<file path="src/rtl/upower_pkg.sv">
// Shared decode constants, ALU codes and control-FSM types for the uPower
// R/I-format control block.
package upower_pkg;

  localparam logic [5:0] OP_ADDI = 6'd14;
  localparam logic [5:0] OP_ORI  = 6'd24;
  localparam logic [5:0] OP_ANDI = 6'd28;
  localparam logic [5:0] OP_X31  = 6'd31;

  localparam logic [9:0] XO_ADD  = 10'd266;
  localparam logic [9:0] XO_SUBF = 10'd40;
  localparam logic [9:0] XO_AND  = 10'd28;
  localparam logic [9:0] XO_OR   = 10'd444;

  typedef enum logic [3:0] {
    ALU_AND = 4'b0000,
    ALU_OR  = 4'b0001,
    ALU_ADD = 4'b0010,
    ALU_SUB = 4'b0110
  } alu_op_t;

  typedef enum logic [1:0] {
    ST_IDLE,
    ST_DECODE,
    ST_EXEC,
    ST_WB
  } state_t;

  typedef struct packed {
    alu_op_t alu_op;
    logic    regdst;
    logic    alusrc;
    logic    xo;
    logic    legal;
  } ctrl_t;

endpackage

</file>
<file path="src/rtl/upower_ri_control_if.sv">
// Fetch-side handshake plus the registered control outputs of upower_ri_control.
interface upower_ri_control_if #(
  parameter int CNT_W = 16
);

  logic [31:0]      instr_in;
  logic             instr_valid;
  logic             instr_ready;
  logic [31:0]      instruction;
  logic [3:0]       ALU_OP;
  logic             RegWrite;
  logic             RegDst;
  logic             ALUSrc;
  logic             XO;
  logic             illegal;
  logic [CNT_W-1:0] retired;

  modport master (
    output instr_in, instr_valid,
    input  instr_ready, instruction, ALU_OP, RegWrite, RegDst, ALUSrc, XO,
           illegal, retired
  );

  modport slave (
    input  instr_in, instr_valid,
    output instr_ready, instruction, ALU_OP, RegWrite, RegDst, ALUSrc, XO,
           illegal, retired
  );

endinterface

</file>
<file path="src/rtl/upower_ri_decode.sv">
// Combinational decoder: instruction word -> ALU/operand-select controls and a
// legality flag. Unsupported encodings yield all-zero controls with legal=0.
module upower_ri_decode
  import upower_pkg::*;
(
  input  logic [31:0] instr_i,
  output ctrl_t       ctrl_o
);

  logic [5:0] opcode;
  logic [9:0] xopcode;
  logic       unused_bits;

  assign opcode      = instr_i[31:26];
  assign xopcode     = instr_i[10:1];
  // Register fields and the Rc bit play no part in control selection.
  assign unused_bits = ^{instr_i[25:11], instr_i[0]};

  always_comb begin
    ctrl_o = '{alu_op: ALU_AND, regdst: 1'b0, alusrc: 1'b0, xo: 1'b0, legal: 1'b0};
    case (opcode)
      OP_ADDI: ctrl_o = '{alu_op: ALU_ADD, regdst: 1'b0, alusrc: 1'b1, xo: 1'b1, legal: 1'b1};
      OP_ANDI: ctrl_o = '{alu_op: ALU_AND, regdst: 1'b0, alusrc: 1'b1, xo: 1'b0, legal: 1'b1};
      OP_ORI:  ctrl_o = '{alu_op: ALU_OR,  regdst: 1'b0, alusrc: 1'b1, xo: 1'b0, legal: 1'b1};
      OP_X31: begin
        case (xopcode)
          XO_ADD:  ctrl_o = '{alu_op: ALU_ADD, regdst: 1'b1, alusrc: 1'b0, xo: 1'b1, legal: 1'b1};
          XO_SUBF: ctrl_o = '{alu_op: ALU_SUB, regdst: 1'b1, alusrc: 1'b0, xo: 1'b1, legal: 1'b1};
          XO_AND:  ctrl_o = '{alu_op: ALU_AND, regdst: 1'b1, alusrc: 1'b0, xo: 1'b0, legal: 1'b1};
          XO_OR:   ctrl_o = '{alu_op: ALU_OR,  regdst: 1'b1, alusrc: 1'b0, xo: 1'b0, legal: 1'b1};
          default: ;
        endcase
      end
      default: ;
    endcase
  end

endmodule

</file>
<file path="src/rtl/upower_ri_control.sv">
// Four-state control sequencer for the uPower R/I datapath: accept, decode,
// execute, write back; one instruction every four cycles.
module upower_ri_control
  import upower_pkg::*;
#(
  parameter int CNT_W = 16
) (
  input  logic                 clk,
  input  logic                 rst,
  upower_ri_control_if.slave   bus
);

  state_t           state_q, state_d;
  logic [31:0]      instr_q, instr_d;
  alu_op_t          alu_op_q, alu_op_d;
  logic             regdst_q, regdst_d;
  logic             alusrc_q, alusrc_d;
  logic             xo_q, xo_d;
  logic [CNT_W-1:0] retired_q, retired_d;
  logic             ready, regwrite, illegal;
  ctrl_t            dec;

  upower_ri_decode u_decode (
    .instr_i (instr_q),
    .ctrl_o  (dec)
  );

  always_ff @(posedge clk) begin
    if (rst) begin
      state_q   <= ST_IDLE;
      instr_q   <= '0;
      alu_op_q  <= ALU_AND;
      regdst_q  <= 1'b0;
      alusrc_q  <= 1'b0;
      xo_q      <= 1'b0;
      retired_q <= '0;
    end else begin
      state_q   <= state_d;
      instr_q   <= instr_d;
      alu_op_q  <= alu_op_d;
      regdst_q  <= regdst_d;
      alusrc_q  <= alusrc_d;
      xo_q      <= xo_d;
      retired_q <= retired_d;
    end
  end

  always_comb begin
    state_d   = state_q;
    instr_d   = instr_q;
    alu_op_d  = alu_op_q;
    regdst_d  = regdst_q;
    alusrc_d  = alusrc_q;
    xo_d      = xo_q;
    retired_d = retired_q;
    ready     = 1'b0;
    regwrite  = 1'b0;
    illegal   = 1'b0;
    case (state_q)
      ST_IDLE: begin
        ready = 1'b1;
        if (bus.instr_valid) begin
          instr_d = bus.instr_in;
          state_d = ST_DECODE;
        end
      end
      ST_DECODE: begin
        alu_op_d = dec.alu_op;
        regdst_d = dec.regdst;
        alusrc_d = dec.alusrc;
        xo_d     = dec.xo;
        if (dec.legal) begin
          state_d = ST_EXEC;
        end else begin
          illegal = 1'b1;
          state_d = ST_IDLE;
        end
      end
      // Count on entry to WB so retired already includes the instruction
      // whose RegWrite pulse is visible; a reset before WB drops both.
      ST_EXEC: begin
        retired_d = retired_q + CNT_W'(1);
        state_d   = ST_WB;
      end
      ST_WB: begin
        regwrite = 1'b1;
        state_d  = ST_IDLE;
      end
      default: state_d = ST_IDLE;
    endcase
  end

  assign bus.instr_ready = ready;
  assign bus.instruction = instr_q;
  assign bus.ALU_OP      = alu_op_q;
  assign bus.RegDst      = regdst_q;
  assign bus.ALUSrc      = alusrc_q;
  assign bus.XO          = xo_q;
  assign bus.RegWrite    = regwrite;
  assign bus.illegal     = illegal;
  assign bus.retired     = retired_q;

endmodule

</file>
<file path="src/flat_wrapper.sv">
// flat-port wrapper written by rule: the top's interface ports become plain ports
module upower_ri_control_flat import upower_pkg::*;
#(
  parameter int CNT_W = 16
)
  (clk, rst, bus_instr_in, bus_instr_valid, bus_instr_ready, bus_instruction, bus_ALU_OP, bus_RegWrite, bus_RegDst, bus_ALUSrc, bus_XO, bus_illegal, bus_retired);
  upower_ri_control_if #(.CNT_W(CNT_W)) bus_i ();
  input  logic clk;
  input  logic rst;
  input wire logic [$bits(bus_i.instr_in)-1:0] bus_instr_in;
  input wire logic [$bits(bus_i.instr_valid)-1:0] bus_instr_valid;
  output wire logic [$bits(bus_i.instr_ready)-1:0] bus_instr_ready;
  output wire logic [$bits(bus_i.instruction)-1:0] bus_instruction;
  output wire logic [$bits(bus_i.ALU_OP)-1:0] bus_ALU_OP;
  output wire logic [$bits(bus_i.RegWrite)-1:0] bus_RegWrite;
  output wire logic [$bits(bus_i.RegDst)-1:0] bus_RegDst;
  output wire logic [$bits(bus_i.ALUSrc)-1:0] bus_ALUSrc;
  output wire logic [$bits(bus_i.XO)-1:0] bus_XO;
  output wire logic [$bits(bus_i.illegal)-1:0] bus_illegal;
  output wire logic [$bits(bus_i.retired)-1:0] bus_retired;
  assign bus_i.instr_in = bus_instr_in;
  assign bus_i.instr_valid = bus_instr_valid;
  assign bus_instr_ready = bus_i.instr_ready;
  assign bus_instruction = bus_i.instruction;
  assign bus_ALU_OP = bus_i.ALU_OP;
  assign bus_RegWrite = bus_i.RegWrite;
  assign bus_RegDst = bus_i.RegDst;
  assign bus_ALUSrc = bus_i.ALUSrc;
  assign bus_XO = bus_i.XO;
  assign bus_illegal = bus_i.illegal;
  assign bus_retired = bus_i.retired;
  upower_ri_control #(.CNT_W(CNT_W)) u_core (.clk(clk), .rst(rst), .bus(bus_i));
endmodule
</file>
<file path="config.mk">
export PLATFORM = ihp-sg13g2
export DESIGN_NAME = upower_ri_control_flat
export DESIGN_NICKNAME = d
export VERILOG_FILES = /design/src/rtl/upower_pkg.sv /design/src/rtl/upower_ri_control_if.sv /design/src/rtl/upower_ri_decode.sv /design/src/rtl/upower_ri_control.sv /design/src/flat_wrapper.sv
export SDC_FILE = /design/constraint.sdc
export NUM_CORES = 1
export LEC_CHECK = 0
export ABC_AREA = 1
export BUFFER_PORTS_ARGS = -buffer_cell sg13g2_buf_2
export CAP_MARGIN = 20
export CORE_AREA = 18 18 117 120
export CTS_CLUSTER_SIZE = 5
export DETAILED_ROUTE_END_ITERATION = 10
export DIE_AREA = 0 0 135 138
export GPL_TIMING_DRIVEN = 1
export PLACE_DENSITY = 0.77
export SLEW_MARGIN = 10
export SYNTH_ARGS = -nofsm -noshare
export SYNTH_HDL_FRONTEND = slang
export SYNTH_HIERARCHICAL = 1
export SYNTH_SLANG_ARGS = --single-unit
export TNS_END_PERCENT = 30
</file>
<file path="constraint.sdc">
create_clock -name clk -period 1.9 [get_ports clk]
set_input_delay 0 -clock clk [delete_from_list [all_inputs] [get_ports clk]]
set_output_delay 0 -clock clk [all_outputs]
set_load 0.1 [all_outputs]
</file>
* Yosys cells after proc, flatten, opt, wreduce, memory -nomap -nowiden *
Cells that the tools add are included.

storage, ports and cells
  register bits = 57
  output and inout bits = 58
  input bits = 35

operators by class
  equal/unequal tests = 12
  mux-type cells = 9
  $add $sub $neg = 1
  reductions and logical operators = 2

operator list
  cell                                                   number
  one-hot mux 7 bit (4 select lines)                     2
  equality test 10 x 9 -> 1 bit (second input constant)  2
  equality test 6 x 5 -> 1 bit (second input constant)   3
  adder 16 x 1 -> 16 bit (second input constant)         1
  equality test 10 x 5 -> 1 bit (second input constant)  1
  equality test 10 x 6 -> 1 bit (second input constant)  1
  one-hot mux 2 bit (4 select lines)                     1
  equality test 6 x 4 -> 1 bit (second input constant)   1
  equality test 2 bit (second input constant)            2
  2-to-1 mux 1 bit                                       4
  2-to-1 mux 2 bit                                       2
  equality test 2 x 1 -> 1 bit (second input constant)   1
  zero test 2 bit                                        1
  != test 2 bit (second input constant)                  1
  AND reduction 2 bit                                    1

* Logic depth before layout (Yosys ltp) *
Gate-level depths: netlist of run 1.

  word-level depth = 5
  mapped depth = 11
  gate-level depth less buffers = 11

* Hierarchy *
The synthesis of run 1 kept the hierarchy.

modules (own cells, without submodules)
  module             area each (um^2)  cells each  instances
  upower_ri_control  4445.3            265         1
  upower_ri_decode   491.7             60          1

* Worst setup path after synthesis of run 1 *
OpenSTA, ideal clock, no wires.

  kind = register to output
  start = reg u_core.instr_q[31], in the netlist u_core/bus.instruction[31]
  end = out bus_illegal
  setup slack = 23 ps
  data arrival time = 1877 ps
  stages on the path, launching flop included = 8
  buffers on the path = 0
  cells stage by stage = dfrbpq_1 -> inv_4 -> nand3_1 -> nor2_2 -> nor2b_1 -> nor2_1 -> nand3_1 -> nor3_1

RTL lines
  item                    line                     RTL
  start, declared         upower_ri_control.sv:14  logic [31:0] instr_q, instr_d;
  start signal, assigned  upower_ri_control.sv:39  instr_q <= instr_d;
  end, declared           flat_wrapper.sv:19       output wire logic [$bits(bus_i.illegal)-1:0] bus_illegal;

* Worst setup path in the final report of run 1 *
  start = reg u_core.state_q[1]
  end = reg u_core.retired_q[15], in the netlist u_core/bus.retired[15]

between the ends
  longest elaborated chain between the ends = 1

RTL lines
  item                    line                     RTL
  start, declared         upower_ri_control.sv:13  state_t state_q, state_d;
  start signal, assigned  upower_ri_control.sv:38  state_q <= state_d;
  equality test 2 bit     upower_ri_control.sv:59  case (state_q)
  end signal, assigned    upower_ri_control.sv:44  retired_q <= retired_d;
  end, declared           upower_ri_control.sv:19  logic [CNT_W-1:0] retired_q, retired_d;

No other way between the ends.
A chain may end at the register's enable or synchronous reset.

==> reports/metrics.csv, run 1 <==
metric,value,unit
postCtsSetupBuffers,0,
cts_buffers,17,
grt_max_degree,17,
wire_per_inst,19.77,um
synth.most_common_cell,inv_1,
violations,fanout limit,
fp.dieArea,18630,um2
leakagePower,208.8,nW
grt_pass1_vias,2729,
status,"finished, violations left",
crit_required,2110,ps
die_w,135,um
combPwrFrac,14.7,%
rsz0062_at_grt,false,
cts_root_buf,buf_4,
area_growth,45.76,%
synth_cell_types,21,
path_max_fanout,7,
dp_slack,321.2,ps
clkPwrFrac,31.0,%
dp_hpwl,7931,um
switching_share,22.52,%
worst_slack,299.1,ps
die_h,138,um
drtIter0Drc,133,
ioPinCount,93,
vias,2598,
yosysSeqAreaShare,56.56,%
avgViaCountPerCell,4.856,
worst_pin_slew,304.4,ps
firstDrtPassIters,4,
drv_fanout,1,
finClkSkew,3.212,ps
maxSlewHeadroom,87.86,%
design_area,7196,um2
post-route-period-util,84.26,%
drt-total-wl,10580,um
ys_ff_latch,57,
rr_worst_depth,9,
place_congestion,0.5026,
drc,0,
worst_setup_path_start_kind,flop,
fp-row-count,26,
synth_flop_cell,dfrbpq_1,
clock_sinks,57,
finalSetupViolations,0,
numPortBuffers,92,
synth_top_area_share,56.56,%
initial_utilization,51.05,%
cts_tree,done,
min_path_cells,4,
maxSlewViolCount,0,
p_int,0.002473,W
max_freq,624.6,MHz
ir_worst_vdd,9.050,mV
switching_power,0.0007189,W
ys_top_cells_by_area,"dfrbpq_1 57%, o21ai_1 7.7%, a21oi_1 7.5%, inv_1 6.6%, nor2_1 4.3%",
diodes,0,
synth_cells,325,
drv_cap,0,
dpl_cell_area,6211,um2
post_cts_resized,0,
finalHoldViolations,0,
crit_arrival,1810,ps
grt_overflow,0,
worstSetupEndpointType,flop,
antenna_left,0,
clock_latency,330,ps
nets,565,
htree_num_levels,4,
syn_area,4937,um2
antenna_found_initial,0,
timing.hold.ws,251.1,ps
grt_first_pass_wirelength,16760,um
critPathKind,reg2reg,
min_period,1601,ps
drive_gt1_share,23.18,%
synth_top_area_cell,dfrbpq_1,
coreArea,9671,um2
clk_pin_slew,30,ps
power.density,443.6,nW/um2
grt_usage,8.045,%
taps,0,
fin_tns_setup,0,ps
min_path_type,in2reg,
yosysWarnings,5,
syn_area_per_cell,15.19,um2
power_frac_seq,54.3,%
clock_path_buffers,2,
synthTopCellsByCount,"60 x inv_1, 57 x dfrbpq_1, 42 x o21ai_1",
## registers in the layout, indices dropped and copies added, names as in the netlist
register and cells:
u_core/bus.instruction 32, u_core/bus.RegDst 1, u_core/bus.ALUSrc 1, u_core/state_q 2, u_core/bus.ALU_OP 4, u_core/bus.retired 16, u_core/bus.XO 1
## worst paths after layout
kind                                                start                                 endpoint  slack, ps
setup / recovery           u_core/state_q[1]$_SDFFE_PP0P_      u_core/bus.retired[15]$_SDFFE_PP0P_        300
hold / removal                            bus_instr_in[9]   u_core/bus.instruction[9]$_SDFFE_PP0P_        250
setup reg to reg           u_core/state_q[1]$_SDFFE_PP0P_      u_core/bus.retired[15]$_SDFFE_PP0P_        300
hold reg to reg   u_core/bus.instruction[19]$_SDFFE_PP0P_  u_core/bus.instruction[19]$_SDFFE_PP0P_        290
## kinds of logic (layout without fill, tap and decap cells)
logic type	Yosys count	in the layout	synth area share (%)
buffers and inverters	78	232	9.408
other	2	58	0.2940
flip-flops	57	57	56.56
AO/OA/AOI/OAI	83	83	15.25
AND/OR/NAND/NOR	105	105	18.49
## worst max-delay path, cell delays in order (launching register included)
cell and delay (ps):
dfrbpq_1 240, nand2_2 100, nor2_2 90, nand4_1 190, nor3_2 160, nand4_1 230
nor3_2 190, nand3_1 130, nand2b_1 60, nor2b_2 100
## layer usage
layer	GRT usage, %	wire length, um
Metal5	0	0
Metal4	0.04891	125
Metal3	12.20	4328
Metal2	20.79	6124
## power groups by stage
stage          registers (W)  clock network [W]  logic, W
6_report             0.00173           0.000991  0.000468
5_1_grt              0.00174            0.00107  0.000497
4_1_cts              0.00173            0.00102  0.000465
3_5_place_dp         0.00175                  0  0.000422
3_3_place_gp         0.00174                  0  0.000417
2_1_floorplan        0.00195                  0  0.000108
## through the flow
step	util, %	power (W)	std cells
floorplan	-	0.002062	381
global placement	64.22	0.002161	477
detailed placement	64.22	0.002169	477
CTS	74.41	0.003214	535
global route	74.41	0.003301	535
finish	74.41	0.003192	535
## layout by cell type (no fill, tap or decap)
master / Yosys / routed
nand2b_1: 4 / 4
buf_1: 16 / 18
nor3_2: 3 / 3
inv_4: 2 / 2
nor2b_2: 2 / 2
nand2b_2: 1 / 1
buf_2: 0 / 94
a21oi_1: 41 / 41
nor2_1: 29 / 29
nor4_1: 1 / 1
buf_8: 0 / 16
nand3_1: 8 / 8
dlygate4sd3_1: 0 / 34
nor3_1: 19 / 19
nor2b_1: 9 / 9
nand2_1: 21 / 21
tiehi: 1 / 57
buf_4: 0 / 1
o21ai_1: 42 / 42
nand4_1: 3 / 3
inv_1: 60 / 67
nor2_2: 3 / 3
nand2_2: 2 / 2
dfrbpq_1: 57 / 57
tielo: 1 / 1
## area by class of cell
| cell class | count | area (um2) |
|---|---|---|
| clock buffers | 17 | 391.9 |
| clock inverters | 7 | 38.10 |
| fillers | 429 | 2475 |
| inverters | 62 | 348.4 |
| multi-input cells | 188 | 1666 |
| flip-flops and latches | 57 | 2792 |
| tie cells | 58 | 420.9 |
| repair buffers | 146 | 1539 |
## timing repair
| item | in CTS | in global routing |
|---|---|---|
| hold buffers | 34 | 0 |
| endpoints found under the setup margin | 0 | 0 |
| endpoints found under the hold margin | 37 | 0 |
Power figures use the tool's default switching activity.
==> inputs of run 2 (changes only) <==
clock period = 1.55 ns   (was 1.9 ns; I/O delays follow)
==> run 2 against run 1 <==
Compared with the run above: first-iteration DRC count rose by 60%; critical path type unchanged; global-route usage rose by 0.62 points; utilization rose by 1.9 points; power rose by 26%; the flow still finishes with violations (fanout limit); maximum frequency rose by 12%; die area did not move; highest routed layer unchanged; critical path depth rose by 2; hold slack got worse by 37 ps.
==> reports/metrics.csv, run 2 (synthesized netlist as in run 1, its figures left out) <==
metric,value,unit
r2r_start,u_core/state_q[0]$_SDFFE_PP0P_,
switching_share,22.77,%
cts_tree,done,
die_w,135,um
clk_pin_slew,30,ps
drtIter0Drc,213,
grt_pass1_vias,2775,
rr_endpoint,u_core/bus.retired[15]$_SDFFE_PP0P_,
cts_root_buf,buf_4,
power_frac_seq,53.0,%
vias,2712,
violations,fanout limit,
timing.hold.ws,213.9,ps
status,"finished, violations left",
hold_end,u_core/bus.retired[8]$_SDFFE_PP0P_,
finClkSkew,7.096,ps
ff2ff_setup_slack,120,ps
diodes,0,
cp.depth,11,
worst_pin_slew,256.9,ps
maxSlewHeadroom,89.75,%
worstSetupEndpointType,flop,
regArea,2803,um2
coreArea,9671,um2
htree_num_levels,4,
cts_buffers,17,
grt_overflow,0,
mostFrequentLayoutCell,buf_2,
path_max_fanout,4,
antenna_left,0,
combPwrFrac,14.5,%
drv_cap,0,
design_area,7383,um2
drv_fanout,1,
final_cell_mix,"93 x buf_2, 67 x inv_1, 57 x tiehi",
nets,576,
fp-row-count,26,
drive_gt1_share,24.55,%
crit_required,1760,ps
switching_power,0.0009125,W
ioPinCount,93,
largest_register_ffs,32,
worst_setup_path_start_kind,flop,
dpl_cell_area,6267,um2
critPathKind,reg2reg,
finalSetupViolations,0,
clock_sinks,57,
dp_hpwl,8089,um
finalHoldViolations,0,
numPortBuffers,92,
multiInputGateArea,1684,um2
grt_max_degree,17,
clkPwrFrac,32.5,%
min_path_type,in2reg,
worstPathCellList,inv_4 -> nand2_2 -> nor2_2 -> nand4_1 -> nor3_2 -> nand4_1 -> buf_4 -> nor3_2 -> nand3_1 -> nand2b_1 -> nor2b_2,
drc,0,
min_path_cells,3,
avgViaCountPerCell,4.895,
cp_slowest_cell,dfrbpq_2,
firstDrtPassIters,4,
place_congestion,0.5113,
drt-total-wl,11250,um
startpoint,u_core/state_q[0]$_SDFFE_PP0P_,
taps,0,
die_h,138,um
critical_path.top_delay_family,simple AND/OR/NAND/NOR gates,
antenna_found_initial,0,
rr_worst_depth,11,
slowest_delay,210,ps
grt_usage,8.669,%
critical_path_buf_inv_count,2,
post-route-period-util,92.15,%
power.density,542.7,nW/um2
p_int,0.003094,W
leakagePower,196.8,nW
min_period,1428,ps
ir_worst_vdd,7.509,mV
fp.dieArea,18630,um2
max_freq,700.1,MHz
clock_latency,330,ps
area_growth,49.54,%
grt_first_pass_wirelength,18010,um
wire_per_inst,20.30,um
hold_start,rst,
crit_arrival,1630,ps
maxSlewViolCount,0,
initial_utilization,51.05,%
clock_path_buffers,2,
nFillCells,421,
[run 2: cell types whose count changed in the layout (fill, tap and decap cells not counted), sizes merged]
cell	previous run	this run
buf	129	148
[run 2: power groups by stage]
stage,combinational [W],clock [W],sequential (W)
global placement,0.000514,0,0.00214
finish,0.000580,0.00130,0.00213
detailed placement,0.000521,0,0.00214
floorplan,0.000133,0,0.00240
global route,0.000615,0.00141,0.00213
CTS,0.000575,0.00133,0.00212
[run 2: worst max-delay path by stage]
| stage | end | slack (ps) |
|---|---|---|
| after floorplan | u_core/bus.retired[15]$_SDFFE_PP0P_ | 7 |
| after CTS | u_core/bus.retired[15]$_SDFFE_PP0P_ | 5 |
| final | u_core/bus.retired[15]$_SDFFE_PP0P_ | 120 |
| after detailed placement | u_core/bus.retired[15]$_SDFFE_PP0P_ | -20 |
| after global placement | u_core/bus.retired[15]$_SDFFE_PP0P_ | 70 |
| after global routing | u_core/bus.retired[13]$_SDFFE_PP0P_ | -4 |
[run 2: cell type report]
type	count	share of cell area, %
Inverter	62	4.719
Multi-Input combinational cell	188	22.81
Timing Repair Buffer	157	22.19
Sequential cell	57	37.97
Clock inverter	7	0.5161
Tie cell	58	5.702
Clock buffer	25	6.095
[run 2: tightest hold or removal path, delay by kind of cell]
kind / cells / cell delay, ps
buffers and inverters: 2 / 450
and+or+nand+nor: 1 / 60
[run 2: timing repair]
item                       in CTS  in global routing
pin swaps                       1                  4
setup buffers                   1                  6
resized for setup               0                  4
hold endpoints to repair       39                  0
hold buffers                   34                  0
setup endpoints to repair       3                  5
[run 2: metrics by stage]
step / util, % / setup WS (ps) / instances / TNS [ps] / total power (W)
detailed placement: 64.80 / -23.33 / 481 / -41.73 / 0.002664
CTS: 75.74 / 5.046 / 548 / 0 / 0.004029
floorplan: - / 6.733 / 381 / 0 / 0.002529
global route: 76.34 / -4.482 / 554 / -6.395 / 0.004158
finish: 76.34 / 121.6 / 554 / 0 / 0.004007
global placement: 64.80 / 70.80 / 481 / 0 / 0.002653
[run 2: layer usage]
metal	vias up	routed length, um	share of wire, %	track usage (%)
Metal1	1476	-	-	-
Metal4	0	308	2.7	0
Metal3	56	4538	40	12.51
Metal5	-	0	0	0
Metal2	1180	6399	57	23.26
==> inputs of run 3 (changes only) <==
CORE_AREA = 18 18 122 125   (was 18 18 117 120)
DIE_AREA = 0 0 140 143   (was 0 0 135 138)
PLACE_DENSITY = 0.74   (was 0.77)
clock period = 1.3 ns   (was 1.55 ns; I/O delays follow)
==> run 3 against run 2 <==
Compared with the run above: the flow finishes with violations (fanout limit, setup timing); flip-flop and latch count unchanged; maximum frequency is 5.6% higher; final cell count rose by 1.8%; via count fell by 0.77%; sequential share of layout area shrank 0.42 points; register-to-register slack worse by 170 ps; wire length decreased by 2.0%; first-iteration DRC count shrank 25%; largest cell class unchanged; highest routed layer is now Metal5.
==> reports/metrics.csv, run 3 (synthesized netlist as in run 1, its figures left out) <==
metric,value,unit
status,"finished, violations left",
violations,"fanout limit, setup timing",
crit_arrival,1560,ps
dp_slack,-76.64,ps
startpoint,u_core/state_q[0]$_SDFFE_PP0P_,
grt_overflow,0,
critical_path_buf_inv_count,2,
initial_utilization,44.99,%
wire_per_inst,19.53,um
coreArea,10970,um2
design_area,7499,um2
diodes,0,
nets,587,
grt_max_degree,17,
ir_worst_vdd,6.798,mV
maxSlewViolCount,0,
slowest_delay,190,ps
cts_root_buf,buf_4,
worst_setup_path_start_kind,flop,
power.density,637.2,nW/um2
rr_worst_depth,11,
worstSetupEndpointType,flop,
die_w,140,um
multiInputGateArea,1695,um2
leakagePower,264.0,nW
crit_required,1510,ps
fp.dieArea,20020,um2
largest_register_ffs,32,
mostFrequentLayoutCell,buf_2,
drv_cap,0,
cts_buffers,17,
clock_path_buffers,2,
maxSlewHeadroom,88.90,%
post-route-period-util,104.1,%
wl_metal3,4388,um
antenna_left,0,
cp_slowest_cell,dfrbpq_2,
path_max_fanout,3,
vias,2691,
drive_gt1_share,26.60,%
drt-total-wl,11020,um
place_congestion,0.5121,
final_cell_mix,"97 x buf_2, 66 x inv_1, 57 x tiehi",
drv_fanout,1,
antenna_found_initial,0,
clock_sinks,57,
postLayoutCoreUtil,68.34,%
dp.cells,490,
worst_slack,-53.07,ps
max_freq,739.1,MHz
finalSetupViolations,2,
drc,0,
power,0.004778,W
finalHoldViolations,0,
area_growth,51.89,%
clk_pin_slew,30,ps
cp.depth,11,
avgViaCountPerCell,4.771,
clock_latency,330,ps
grt_pass1_vias,2697,
grt_first_pass_wirelength,17040,um
grt_usage,7.769,%
ff2ff_setup_slack,-50,ps
min_period,1353,ps
critical_path.top_delay_family,simple AND/OR/NAND/NOR gates,
numPortBuffers,92,
wl_metal2,6366,um
worst_pin_slew,278.4,ps
r2r_start,u_core/state_q[0]$_SDFFE_PP0P_,
rsz0062_at_grt,true,
taps,0,
fp-row-count,28,
nFillCells,573,
drtIter0Drc,160,
min_path_type,in2reg,
rr_endpoint,u_core/bus.retired[15]$_SDFFE_PP0P_,
cts_tree,done,
instances_no_fill,564,
cp-endpoint,u_core/bus.retired[15]$_SDFFE_PP0P_,
ioPinCount,93,
metal4_length,254,um
regArea,2816,um2
die_h,143,um
dp_hpwl,8080,um
htree_num_levels,4,
finClkSkew,5.578,ps
critPathKind,reg2reg,
dpl_cell_area,6340,um2
worstPathCellList,inv_4 -> nand2_2 -> nor2_2 -> nand4_1 -> nor3_2 -> nand4_1 -> buf_2 -> nor3_2 -> nand3_1 -> nand2b_1 -> nor2b_2,
firstDrtPassIters,4,
[run 3: per-stage QoR]
step	hold WS (ps)	setup TNS, ps
finish	28.65	-100.8
detailed placement	168.1	-171.1
global route	44.24	-607.1
CTS	24.88	-98.75
floorplan	110.8	-1076
global placement	169.2	0
[run 3: area by class of cell]
class                           instances  share of cell area [%]
Clock inverter                          7                  0.5081
Sequential cell                        57                   37.55
Inverter                               62                   4.670
Clock buffer                           24                   5.904
Timing Repair Buffer                  168                   23.16
Multi-Input combinational cell        188                   22.60
Tie cell                               58                   5.613
[run 3: tightest hold or removal path, delay by kind of cell]
family | cells | cell delay (ps)
buffers and inverters | 3 | 250
AO/OA/AOI/OAI | 2 | 80
[run 3: layer usage]
layer   GRT usage, %  share of wire, %  vias up
Metal1             -                 -     1493
Metal2         21.11                58     1143
Metal4       0.09639               2.3        2
Metal3         11.27                40       53
Metal5             0             0.054        -
[run 3: worst min-delay path by stage]
stage | from | end | cells past startpoint
2_1_floorplan | bus_instr_valid | u_core/state_q[0]$_SDFFE_PP0P_ | 2
4_1_cts | rst | u_core/bus.instruction[16]$_SDFFE_PP0P_ | 5
6_report | rst | u_core/bus.instruction[16]$_SDFFE_PP0P_ | 5
5_1_grt | rst | u_core/bus.instruction[11]$_SDFFE_PP0P_ | 5
3_3_place_gp | rst | u_core/bus.retired[13]$_SDFFE_PP0P_ | 2
3_5_place_dp | rst | u_core/bus.retired[10]$_SDFFE_PP0P_ | 2
[run 3: repair_timing]
item | 4_1_cts | 5_1_grt
setup buffers | 3 | 5
endpoints found under the setup margin | 5 | 7
resized for setup | 11 | 6
pin swaps | 5 | 5
endpoints found under the hold margin | 40 | 0
hold buffers | 35 | 0
[run 3: where the power goes]
group | internal, W | switching [W]
combinational | 0.000201 | 0.000495
sequential | 0.00249 | 0.0000476
clock | 0.00100 | 0.000543
total | 0.00369 | 0.00109
